`src/rtl/sub_pkg.sv`:
```
// Shared types and constants for the bit-serial subtractor.
package sub_pkg;

    // Default operand/result width in bits.
    localparam int DEFAULT_WIDTH = 8;

    // Control FSM states.
    typedef enum logic [1:0] {
        IDLE = 2'd0,
        RUN  = 2'd1,
        DONE = 2'd2
    } state_t;

endpackage : sub_pkg

```
`src/rtl/full_subtractor.sv`:
```
// Gate-level half and full subtractor cells used by the serial datapath.

// Half subtractor: d = x - y (one bit), bout = borrow out.
module half_subtractor (
    input  logic x,
    input  logic y,
    output logic d,
    output logic bout
);

    logic xn_s;

    xor g_diff (d, x, y);
    not g_inv  (xn_s, x);
    and g_brw  (bout, xn_s, y);

endmodule : half_subtractor

// Full subtractor: two cascaded half subtractors, borrows merged by an OR.
module full_subtractor (
    input  logic x,
    input  logic y,
    input  logic bin,
    output logic d,
    output logic bout
);

    logic d1_s;
    logic b1_s;
    logic b2_s;

    half_subtractor u_hs0 (
        .x    (x),
        .y    (y),
        .d    (d1_s),
        .bout (b1_s)
    );

    half_subtractor u_hs1 (
        .x    (d1_s),
        .y    (bin),
        .d    (d),
        .bout (b2_s)
    );

    or g_bout (bout, b1_s, b2_s);

endmodule : full_subtractor

```
`src/rtl/serial_subtractor.sv`:
```
// Bit-serial unsigned subtractor: latches a and b on start, processes one
// bit per clock LSB-first, then presents diff/borrow with a done pulse.
module serial_subtractor
    import sub_pkg::*;
#(
    parameter int WIDTH = DEFAULT_WIDTH
) (
    input  logic             clk,
    input  logic             rst,
    input  logic             start,
    input  logic [WIDTH-1:0] a,
    input  logic [WIDTH-1:0] b,
    output logic             busy,
    output logic             done,
    output logic [WIDTH-1:0] diff,
    output logic             borrow
);

    // One extra bit so the counter never wraps within an operation.
    localparam int                CNT_W    = $clog2(WIDTH) + 1;
    localparam logic [CNT_W-1:0]  LAST_CNT = CNT_W'(WIDTH - 1);

    state_t             state_r;
    state_t             state_s;
    logic [WIDTH-1:0]   sa_r;
    logic [WIDTH-1:0]   sb_r;
    logic [WIDTH-1:0]   sr_r;
    logic [WIDTH-1:0]   sr_next_s;
    logic [WIDTH-1:0]   diff_r;
    logic [CNT_W-1:0]   cnt_r;
    logic               br_r;
    logic               borrow_r;
    logic               busy_r;
    logic               done_r;
    logic               d_s;
    logic               bout_s;
    logic               last_s;

    full_subtractor u_fs (
        .x    (sa_r[0]),
        .y    (sb_r[0]),
        .bin  (br_r),
        .d    (d_s),
        .bout (bout_s)
    );

    assign last_s    = (cnt_r == LAST_CNT);
    assign sr_next_s = {d_s, sr_r[WIDTH-1:1]};

    // Next-state logic; start is only honoured in IDLE.
    always_comb begin
        state_s = state_r;
        case (state_r)
            IDLE: begin
                if (start) begin
                    state_s = RUN;
                end else begin
                    state_s = IDLE;
                end
            end
            RUN: begin
                if (last_s) begin
                    state_s = DONE;
                end else begin
                    state_s = RUN;
                end
            end
            DONE: begin
                state_s = IDLE;
            end
            default: begin
                state_s = IDLE;
            end
        endcase
    end

    // State register plus registered busy/done flags derived from next state.
    always_ff @(posedge clk) begin
        if (rst) begin
            state_r <= IDLE;
            busy_r  <= 1'b0;
            done_r  <= 1'b0;
        end else begin
            state_r <= state_s;
            busy_r  <= (state_s != IDLE);
            done_r  <= (state_s == DONE);
        end
    end

    // Operand/result shift registers, bit counter and running borrow.
    always_ff @(posedge clk) begin
        if (rst) begin
            sa_r  <= {WIDTH{1'b0}};
            sb_r  <= {WIDTH{1'b0}};
            sr_r  <= {WIDTH{1'b0}};
            cnt_r <= {CNT_W{1'b0}};
            br_r  <= 1'b0;
        end else begin
            case (state_r)
                IDLE: begin
                    if (start) begin
                        sa_r  <= a;
                        sb_r  <= b;
                        cnt_r <= {CNT_W{1'b0}};
                        br_r  <= 1'b0;
                    end
                end
                RUN: begin
                    sa_r  <= {1'b0, sa_r[WIDTH-1:1]};
                    sb_r  <= {1'b0, sb_r[WIDTH-1:1]};
                    sr_r  <= sr_next_s;
                    cnt_r <= cnt_r + CNT_W'(1);
                    br_r  <= bout_s;
                end
                default: begin
                end
            endcase
        end
    end

    // Result registers: updated only on the final bit-step, held otherwise.
    always_ff @(posedge clk) begin
        if (rst) begin
            diff_r   <= {WIDTH{1'b0}};
            borrow_r <= 1'b0;
        end else if ((state_r == RUN) && last_s) begin
            diff_r   <= sr_next_s;
            borrow_r <= bout_s;
        end
    end

    assign busy   = busy_r;
    assign done   = done_r;
    assign diff   = diff_r;
    assign borrow = borrow_r;

endmodule : serial_subtractor

```
`config.mk`:
```
export PLATFORM = ihp-sg13g2
export DESIGN_NAME = serial_subtractor
export DESIGN_NICKNAME = d
export VERILOG_FILES = /design/src/rtl/sub_pkg.sv /design/src/rtl/full_subtractor.sv /design/src/rtl/serial_subtractor.sv
export SDC_FILE = /design/constraint.sdc
export NUM_CORES = 1
export LEC_CHECK = 0
export BUFFER_PORTS_ARGS = -buffer_cell sg13g2_buf_2
export CORE_ASPECT_RATIO = 0.7
export CORE_UTILIZATION = 25
export DETAILED_ROUTE_END_ITERATION = 10
export PLACE_DENSITY_LB_ADDON = 0.15
export SLEW_MARGIN = 20
export SYNTH_ARGS = -nofsm -noshare
export SYNTH_HDL_FRONTEND = slang
export SYNTH_SLANG_ARGS = --single-unit
export TNS_END_PERCENT = 30
```
`constraint.sdc`:
```
create_clock -name clk -period 2.2 [get_ports clk]
set_input_delay 0.66 -clock clk [delete_from_list [all_inputs] [get_ports clk]]
set_output_delay 0.66 -clock clk [all_outputs]
set_load 0.01 [all_outputs]
```
==> results of run 1 <==
power by group through the flow:
stage          combinational (mW)  clock [mW]  sequential (mW)
6_report                   0.0968       0.491             1.03
5_1_grt                     0.111       0.535             1.03
4_1_cts                    0.0981       0.507             1.03
3_5_place_dp               0.0977           0             1.04
3_3_place_gp               0.0987           0             1.04
2_1_floorplan              0.0727           0             1.04
cells by family after synthesis:
kind of cell	count (synthesis)
flip-flops	40
AND/OR/NAND/NOR	95
buffers and inverters	18
other	1
AO/OA/AOI/OAI	36
XOR/XNOR	3
multiplexers	7
per-layer routing:
metal,up-vias,share of wire [%],GRT usage (%)
Metal1,837,-,-
Metal2,666,48,8.08
Metal3,5,51,7.51
Metal4,2,0.34,0
Metal5,-,0.11,0
critical path, delay by kind of cell:
kind,cells,cell delay [ns]
and+or+nand+nor,2,0.35
AOI/OAI and AO/OA,1,0.10
buffers and inverters,2,0.27
cells in the mapped netlist (5+ instances only):
| cell type | n | area [sq um] |
|---|---|---|
| a21oi_1 | 18 | 163 |
| nor2_1 | 30 | 218 |
| buf_1 | 6 | 43.5 |
| nor3_1 | 14 | 127 |
| mux2_1 | 6 | 109 |
| a22oi_1 | 5 | 54.2 |
| a221oi_1 | 8 | 116 |
| nor2b_1 | 9 | 81.6 |
| nand2_1 | 33 | 240 |
| dfrbpq_1 | 40 | 1960 |
final cells by class:
| class | instances | area, sq um | share of cell area, % |
|---|---|---|---|
| flip-flops and latches | 40 | 1960 | 46.7 |
| multi-input cells | 141 | 1320 | 31.5 |
| tie cells | 40 | 290 | 6.92 |
| repair buffers | 45 | 379 | 9.04 |
| clock buffers | 9 | 212 | 5.06 |
| inverters | 5 | 29.0 | 0.692 |
path summary, 6_finish.rpt:
check,start,endpoint,cells after the start
worst max-delay path,start,sb_r[3]$_SDFFE_PP0P_,5
worst min-delay path,diff[2]$_SDFFE_PP0P_,diff[2]$_SDFFE_PP0P_,2
worst max register to register,state_r[1]$_SDFF_PP0_,borrow$_SDFFE_PP0P_,6
worst min register to register,diff[2]$_SDFFE_PP0P_,diff[2]$_SDFFE_PP0P_,2
metrics by stage:
step / hold slack, ns / utilization (%) / cell area, sq um
global placement: 0.291 / 30.2 / 3980
finish: 0.295 / 31.8 / 4190
detailed placement: 0.291 / 30.2 / 3980
global route: 0.310 / 31.8 / 4190
floorplan: 0.273 / - / 3720
CTS: 0.299 / 31.8 / 4190
sequential cells by signal (all words and copies together) (netlist names):
signal / cells
br_r: 1
sr_r: 7
diff: 8
busy: 1
sa_r: 8
sb_r: 8
cnt_r: 4
state_r: 2
borrow: 1
==> flow_metrics.py, run 1 <==
metrics = {
    "outcome": {
        "status": "complete, no violations",
    },
    "setup_path": {
        "cp.arrival_ns": 1.37,
        "path_max_fanout": 7,
        "crit_type": "in2reg",
        "end_kind": "flip-flop",
        "slowest_stage": "nor2b_1",
        "max_stage_delay_ns": 0.24,
        "path_cells": "buf_2 > nor2b_1 > buf_1 > a221oi_1 > nor3_1",
        "cp-start-kind": "input pin",
        "crit_required_ns": 2.23,
        "rrSetupSlack_ns": 0.88,
    },
    "power": {
        "power.density_mw_per_mm2": 386,
        "switching_share_pct": 15.8,
        "p_int_mw": 1.36,
        "p_switching_mw": 0.256,
        "power_frac_comb_pct": 6.0,
        "finalPower_mw": 1.62,
        "pwr-share-clk_pct": 30.3,
        "pwr-share-seq_pct": 63.7,
        "peakVddDrop_v": 0.00263,
        "p_leak_nw": 575,
    },
    "drt": {
        "wl_um": 6180,
        "drt-pass1-iter-count": 4,
        "metal2_length_um": 2980,
        "route.metal4.wl_um": 21,
        "routed_via_density": 5.39,
        "drtIter0Drc": 56,
        "wl_per_cell_um": 22.1,
        "num_vias": 1510,
        "final_antenna_net_count": 0,
        "dr_wl_metal3_um": 3170,
        "drcViolationCount": 0,
    },
    "synthesis": {
        "synthCells": 200,
        "synth-xor-area-share_pct": 1.27,
        "synth_compound_area_share_pct": 11.1,
        "mappedNetlistArea_sq_mm": 0.00344,
        "ys_seq_area_share_pct": 56.9,
        "synth_mux_area_share_pct": 3.74,
        "synth_simple_gate_area_share_pct": 22.3,
        "synth_comb_area_leader": "simple AND/OR/NAND/NOR gates",
        "synthFlopType": "dfrbpq_1",
        "synth_seq_cells": 40,
        "ys_types": 24,
        "syn_area_per_cell_sq_um": 17.2,
        "yosysWarnings": 1,
    },
    "worst_hold_path": {
        "worstHoldPathType": "reg2reg",
    },
    "flow_run": {
        "cap_viol_max_count": 0,
    },
    "place": {
        "dp.cells": 271,
        "gp_congestion": 0.453,
        "numPortBuffers": 29,
        "pre_cts_ws_ns": 0.646,
        "hpwl_um": 4780,
    },
    "finish": {
        "drive_gt1_share_pct": 15.4,
        "final_cell_mix": "dfrbpq_1, tiehi, nand2_1",
        "fin_cells": 280,
        "nFillCells": 891,
        "fin_nets": 301,
        "area_delta_synth_final_pct": 21.8,
        "n_antenna_cell": 0,
    },
    "floorplan": {
        "row_count": 25,
        "nWellTaps": 0,
        "dieArea_sq_mm": 0.0233,
        "die_height_um": 133,
        "dieWidth_um": 175,
        "core-area_sq_mm": 0.0132,
        "pin_count": 30,
        "initial_core_util_pct": 26.1,
    },
    "timing": {
        "relSlewSlack_pct": 88.7,
        "final.period_utilization_pct": 60.7,
        "hold_violations": 0,
        "fmaxAchievable_ghz": 0.749,
        "setup_viol": 0,
        "tightest_slew_ns": 0.283,
        "slew_violations": 0,
        "fanout_violations": 0,
        "rsz0062_at_grt": "no",
        "layout_min_cycle_time_ns": 1.33,
        "fin_setup_tns_ns": 0,
        "postLayoutSetupSlackWorst_ns": 0.865,
        "fin_worst_skew_ns": 0.00296,
    },
    "grt": {
        "antenna_found_initial": 0,
        "grt-ovfl-total": 0,
        "grt_pass1_wl_um": 10000,
        "grtUsageTotal_pct": 3.90,
        "grt_start_max_net_pins": 9,
        "grt_pass1_vias": 1613,
    },
    "clock_tree": {
        "ctsHoldBuffers": 0,
        "path_clk_slew_ns": 0.03,
        "post_cts.repair.setup_buffers": 0,
        "tritoncts": "done",
        "insertion_delay_ns": 0.17,
        "cts_resized": 0,
        "cts_max_level": 3,
        "cts-buffers-inserted": 9,
        "cts_sinks": 40,
        "root_buffer": "buf_8",
        "clock_path_buffers": 2,
    },
}
Note: power is estimated with default switching activity, not from simulation.
==> run 2: changes to the inputs <==
==> constraint.sdc (replaced) <==
create_clock -name clk -period 1.4 [get_ports clk]
set_input_delay 0.42 -clock clk [delete_from_list [all_inputs] [get_ports clk]]
set_output_delay 0.42 -clock clk [all_outputs]
set_load 0.01 [all_outputs]
==> run 2 against run 1 <==
Die area unchanged. Non-clock buffer count increased by 3. First-iteration DRC count decreased by 13%. Setup slack got worse by 0.61 ns. Core utilization increased by 0.21 points. Sequential power increased by 57%. Count of clock-buffer cells in the layout unchanged. Flip-flop and latch count unchanged. Critical path type is now reg2reg. Critical endpoint is now sb_r[4]$_SDFFE_PP0P_. Largest cell class unchanged. Largest power group unchanged. Highest routed layer is now Metal4.
==> flow_metrics.py, run 2 (synthesis gave the netlist of run 1 again) <==
metrics = {
    "outcome": {
        "status": "complete, no violations",
    },
    "setup_path": {
        "reg2reg_depth": 5,
        "rrSetupSlack_ns": 0.26,
        "cp_top_family": "buffers and inverters",
        "end_kind": "flip-flop",
        "path_cells": "nand2b_1 > buf_1 > buf_1 > nor2_1 > nor3_1",
        "crit_required_ns": 1.43,
        "cp-start-kind": "flip-flop",
        "crit_type": "reg2reg",
        "path_max_fanout": 8,
        "cp_num_buf_inv": 2,
        "crit_top_cell": "buf_1",
        "cp.arrival_ns": 1.17,
        "path_depth": 5,
        "max_stage_delay_ns": 0.25,
        "slowest_stage": "dfrbpq_1",
    },
    "power": {
        "pwr-share-seq_pct": 63.6,
        "pwr-share-clk_pct": 30.3,
        "p_int_mw": 2.14,
        "power.density_mw_per_mm2": 604,
        "p_switching_mw": 0.404,
        "peakVddDrop_v": 0.00282,
        "power_frac_comb_pct": 6.1,
        "switching_share_pct": 15.9,
        "p_leak_nw": 569,
        "finalPower_mw": 2.55,
    },
    "clock_tree": {
        "cts-buffers-inserted": 9,
        "root_buffer": "buf_8",
        "path_clk_slew_ns": 0.03,
        "tritoncts": "done",
        "insertion_delay_ns": 0.17,
        "clock_path_buffers": 2,
        "cts_sinks": 40,
        "cts_resized": 0,
        "ctsHoldBuffers": 0,
        "post_cts.repair.setup_buffers": 0,
        "cts_max_level": 3,
    },
    "grt": {
        "grtUsageTotal_pct": 3.87,
        "grt_pass1_vias": 1651,
        "antenna_found_initial": 0,
        "grt_pass1_wl_um": 9740,
        "grt_start_max_net_pins": 9,
        "grt-ovfl-total": 0,
    },
    "finish": {
        "final_cell_mix": "dfrbpq_1, tiehi, nand2_1",
        "drive_gt1_share_pct": 16.3,
        "fin_nets": 304,
        "area_delta_synth_final_pct": 22.6,
        "fin_cells": 283,
        "multi_input_area_sq_mm": 0.00132,
        "nFillCells": 917,
        "n_antenna_cell": 0,
        "seq_area_sq_mm": 0.00196,
        "final_area_sq_mm": 0.00422,
    },
    "drt": {
        "routed_via_density": 5.18,
        "drtIter0Drc": 49,
        "wl_um": 6220,
        "num_vias": 1467,
        "drt-pass1-iter-count": 4,
        "drcViolationCount": 0,
        "wl_per_cell_um": 22.0,
        "final_antenna_net_count": 0,
    },
    "floorplan": {
        "row_count": 25,
        "pin_count": 30,
        "dieWidth_um": 175,
        "dieArea_sq_mm": 0.0233,
        "nWellTaps": 0,
        "die_height_um": 133,
        "core-area_sq_mm": 0.0132,
        "initial_core_util_pct": 26.1,
    },
    "place": {
        "gp_congestion": 0.452,
        "place_area_sq_mm": 0.00401,
        "dp.cells": 274,
        "pre_cts_ws_ns": 0.164,
        "hpwl_um": 4810,
        "numPortBuffers": 29,
    },
    "timing": {
        "fin_setup_tns_ns": 0,
        "postLayoutSetupSlackWorst_ns": 0.255,
        "tightest_slew_ns": 0.302,
        "fin_worst_skew_ns": 0.00190,
        "final.period_utilization_pct": 81.8,
        "setup_viol": 0,
        "fmaxAchievable_ghz": 0.873,
        "layout_min_cycle_time_ns": 1.14,
        "relSlewSlack_pct": 87.9,
        "fanout_violations": 0,
        "slew_violations": 0,
        "hold_violations": 0,
        "rsz0062_at_grt": "no",
    },
    "flow_run": {
        "cap_viol_max_count": 0,
    },
    "worst_hold_path": {
        "worstHoldPathType": "reg2reg",
        "min_delay_path_depth": 2,
    },
}
[run 2: changes by cell type in the layout (fill, tap and decap cells not counted), sizes merged]
cell and change:
buf +3
[run 2: final timing paths]
kind                              start              endpoint
setup / recovery  state_r[0]$_SDFF_PP0_  sb_r[4]$_SDFFE_PP0P_
hold / removal     sr_r[1]$_SDFFE_PP0P_  diff[0]$_SDFFE_PP0P_
hold reg to reg    sr_r[1]$_SDFFE_PP0P_  diff[0]$_SDFFE_PP0P_
setup reg to reg  state_r[0]$_SDFF_PP0_  sb_r[4]$_SDFFE_PP0P_
[run 2: final cells by class]
class | count | share of cell area, %
clock buffer | 9 | 5.03
multi-input combinational | 141 | 31.3
timing repair buffer | 48 | 9.63
sequential | 40 | 46.4
tie | 40 | 6.88
inverter | 5 | 0.688
[run 2: per-layer routing]
metal	up-vias	routed length (um)	track usage [%]
Metal1	837	-	-
Metal2	626	3020	7.72
Metal3	4	3170	7.67
Metal4	0	31	0
Metal5	-	0	0
[run 2: worst min-delay path: stages, from the launching register on]
cell	delay, ns
dfrbpq_1	0.17
nand2_1	0.04
a21oi_1	0.05
[run 2: metrics by stage]
step                hold slack (ns)  util [%]
floorplan                     0.273         -
global placement              0.290      30.4
detailed placement            0.292      30.4
CTS                           0.300      32.0
global route                  0.319      32.0
finish                        0.294      32.0
[run 2: power groups by stage]
stage               logic (mW)  clock network, mW  registers, mW
detailed placement       0.154                  0           1.64
global route             0.176              0.849           1.63
finish                   0.154              0.772           1.62
global placement         0.157                  0           1.64
floorplan                0.114                  0           1.63
CTS                      0.155              0.803           1.62
==> run 3: changes to the inputs <==
--- a/config.mk
+++ b/config.mk
@@ -5,6 +5,7 @@
 export SDC_FILE = /design/constraint.sdc
 export NUM_CORES = 1
 export LEC_CHECK = 0
+export ABC_AREA = 1
 export BUFFER_PORTS_ARGS = -buffer_cell sg13g2_buf_2
 export CORE_ASPECT_RATIO = 0.7
 export CORE_UTILIZATION = 25
==> constraint.sdc (replaced) <==
create_clock -name clk -period 0.92 [get_ports clk]
set_input_delay 0.276 -clock clk [delete_from_list [all_inputs] [get_ports clk]]
set_output_delay 0.276 -clock clk [all_outputs]
set_load 0.01 [all_outputs]
==> run 3 against run 2 <==
Core utilization rose by 2.3 points. Routed wire length is 4.2% higher. Setup slack worse by 0.20 ns. First-iteration DRC count up 33%. Critical path type unchanged. Largest cell class unchanged. Largest power group unchanged.
==> flow_metrics.py, run 3 <==
metrics = {
    "outcome": {
        "status": "complete, no violations",
    },
    "setup_path": {
        "end_kind": "flip-flop",
        "crit_type": "reg2reg",
        "cp.arrival_ns": 0.92,
        "path_max_fanout": 4,
        "cp-start-kind": "flip-flop",
        "crit_required_ns": 0.97,
    },
    "clock_tree": {
        "ctsHoldBuffers": 0,
        "clock_path_buffers": 2,
        "tritoncts": "done",
        "cts_max_level": 3,
        "cts-buffers-inserted": 9,
        "path_clk_slew_ns": 0.03,
        "root_buffer": "buf_8",
        "insertion_delay_ns": 0.17,
        "cts_sinks": 40,
    },
    "power": {
        "power.density_mw_per_mm2": 878,
        "peakVddDrop_v": 0.00966,
        "p_leak_nw": 555,
    },
    "timing": {
        "slew_violations": 0,
        "tightest_slew_ns": 0.174,
        "relSlewSlack_pct": 93.1,
        "hold_violations": 0,
        "rsz0062_at_grt": "yes",
        "final.period_utilization_pct": 94.5,
        "setup_viol": 0,
        "fin_worst_skew_ns": 0.00225,
        "layout_min_cycle_time_ns": 0.869,
        "fanout_violations": 0,
        "whs_ns": 0.290,
        "fmaxAchievable_ghz": 1.15,
        "postLayoutSetupSlackWorst_ns": 0.0511,
        "fin_setup_tns_ns": 0,
    },
    "drt": {
        "num_vias": 1586,
        "drtIter0Drc": 65,
        "route.metal4.wl_um": 12,
        "wl_per_cell_um": 20.4,
        "drt-pass1-iter-count": 4,
        "routed_via_density": 4.99,
        "dr_wl_metal3_um": 3410,
        "wl_um": 6480,
        "metal2_length_um": 3060,
        "final_antenna_net_count": 0,
        "drcViolationCount": 0,
    },
    "finish": {
        "area_delta_synth_final_pct": 32.2,
        "final_util_pct": 34.3,
        "multi_input_area_sq_mm": 0.00127,
        "fin_nets": 339,
        "n_antenna_cell": 0,
        "final_common_cell": "buf_2",
        "seq_area_sq_mm": 0.00197,
        "final_area_sq_mm": 0.00449,
        "final_cell_mix": "buf_2, tiehi, dfrbpq_1",
        "nFillCells": 886,
        "drive_gt1_share_pct": 23.9,
    },
    "synthesis": {
        "synth_top_area_share_pct": 57.7,
        "syn_area_per_cell_sq_um": 15.8,
        "netlist_top_cells_count": "dfrbpq_1, nand2_1, a21oi_1, o21ai_1, inv_1",
        "synth_largest_area_cell": "dfrbpq_1",
        "synthFlopType": "dfrbpq_1",
        "synth_seq_cells": 40,
        "mappedNetlistArea_sq_mm": 0.00340,
        "yosysWarnings": 1,
        "synthCells": 215,
        "yosysMostFrequentCell": "dfrbpq_1",
        "ys_top_cells_by_area": "dfrbpq_1, nand2_1, a21oi_1, o21ai_1, nand3_1",
        "ys_seq_area_share_pct": 57.7,
        "ys_types": 21,
    },
    "grt": {
        "grtUsageTotal_pct": 4.10,
        "grt_pass1_wl_um": 10500,
        "antenna_found_initial": 0,
        "grt-ovfl-total": 0,
        "grt_pass1_vias": 1727,
        "grt_start_max_net_pins": 9,
    },
    "worst_hold_path": {
        "worstHoldPathType": "reg2reg",
    },
    "place": {
        "numPortBuffers": 29,
        "place_area_sq_mm": 0.00418,
        "hpwl_um": 5130,
        "pre_cts_ws_ns": -0.0786,
        "gp_congestion": 0.482,
    },
    "floorplan": {
        "dieWidth_um": 174,
        "pin_count": 30,
        "dieArea_sq_mm": 0.0231,
        "die_height_um": 133,
        "row_count": 25,
        "core-area_sq_mm": 0.0131,
        "nWellTaps": 0,
        "initial_core_util_pct": 25.9,
    },
    "flow_run": {
        "cap_viol_max_count": 0,
    },
}
[run 3: cell types whose count changed after synthesis, moves of 4 or more]
cell | before | now
a221oi_1 | 8 | 0
mux2_1 | 6 | 0
nand3_1 | 1 | 17
nand2b_1 | 3 | 13
a21oi_1 | 18 | 24
o21ai_1 | 4 | 22
nor2_1 | 30 | 17
nor3_1 | 14 | 1
nand2_1 | 33 | 37
inv_1 | 4 | 18
nor2b_1 | 9 | 4
[run 3: per-stage QoR]
stage / power [mW] / cells
3_3_place_gp: 2.79 / 305
4_1_cts: 3.97 / 314
6_report: 3.94 / 318
2_1_floorplan: 2.67 / 254
3_5_place_dp: 2.79 / 305
5_1_grt: 4.11 / 318
[run 3: routing by layer]
metal / vias up / global-route usage [%] / part of all wire [%]
Metal3: 6 / 8.04 / 53
Metal2: 677 / 8.33 / 47
Metal5: - / 0 / 0
Metal1: 903 / - / -
Metal4: 0 / 0 / 0.19
[run 3: final cells by class]
| type | instances | share of cell area (%) |
|---|---|---|
| Timing Repair Buffer | 65 | 14.4 |
| Tie cell | 40 | 6.46 |
| Multi-Input combinational cell | 145 | 28.2 |
| Clock buffer | 9 | 4.72 |
| Inverter | 19 | 2.46 |
| Sequential cell | 40 | 43.8 |
[run 3: path summary, 6_finish.rpt]
path / from / endpoint / slack (ns) / depth (start not counted)
worst max-delay path: cnt_r[2]$_SDFFE_PP0P_ / diff[7]$_SDFFE_PP0P_ / 0.05 / 7
worst min-delay path: sa_r[5]$_SDFFE_PP0P_ / sa_r[5]$_SDFFE_PP0P_ / 0.29 / 2
worst max register to register: cnt_r[2]$_SDFFE_PP0P_ / diff[7]$_SDFFE_PP0P_ / 0.05 / 7
worst min register to register: sa_r[5]$_SDFFE_PP0P_ / sa_r[5]$_SDFFE_PP0P_ / 0.29 / 2
[run 3: cells by family (layout without fill, tap and decap cells)]
kind of cell / count (synthesis) / after routing / share of synthesized area [%]
buffers and inverters: 29 / 93 / 5.61
flip-flops: 40 / 40 / 57.7
other: 1 / 40 / 0.214
AND/OR/NAND/NOR: 95 / 95 / 22.7
AO/OA/AOI/OAI: 48 / 48 / 12.9
XOR/XNOR: 2 / 2 / 0.854
[run 3: repair_timing]
item                       4_1_cts  5_1_grt
resized for setup                4       17
pin swaps                        0        3
setup endpoints to repair       25       32
setup buffers                    0        5
[run 3: critical path, cell delays in order, from the launching register on]
cell	delay (ns)
dfrbpq_2	0.19
nor2b_2	0.11
nand3_1	0.12
buf_2	0.13
buf_1	0.07
nand2_1	0.03
nand2_1	0.05
nor2_1	0.05
[run 3: power by group]
group / total [mW] / switching (mW) / internal [mW]
logic: 0.289 / 0.161 / 0.128
clock network: 1.16 / 0.445 / 0.717
registers: 2.49 / 0.0319 / 2.46
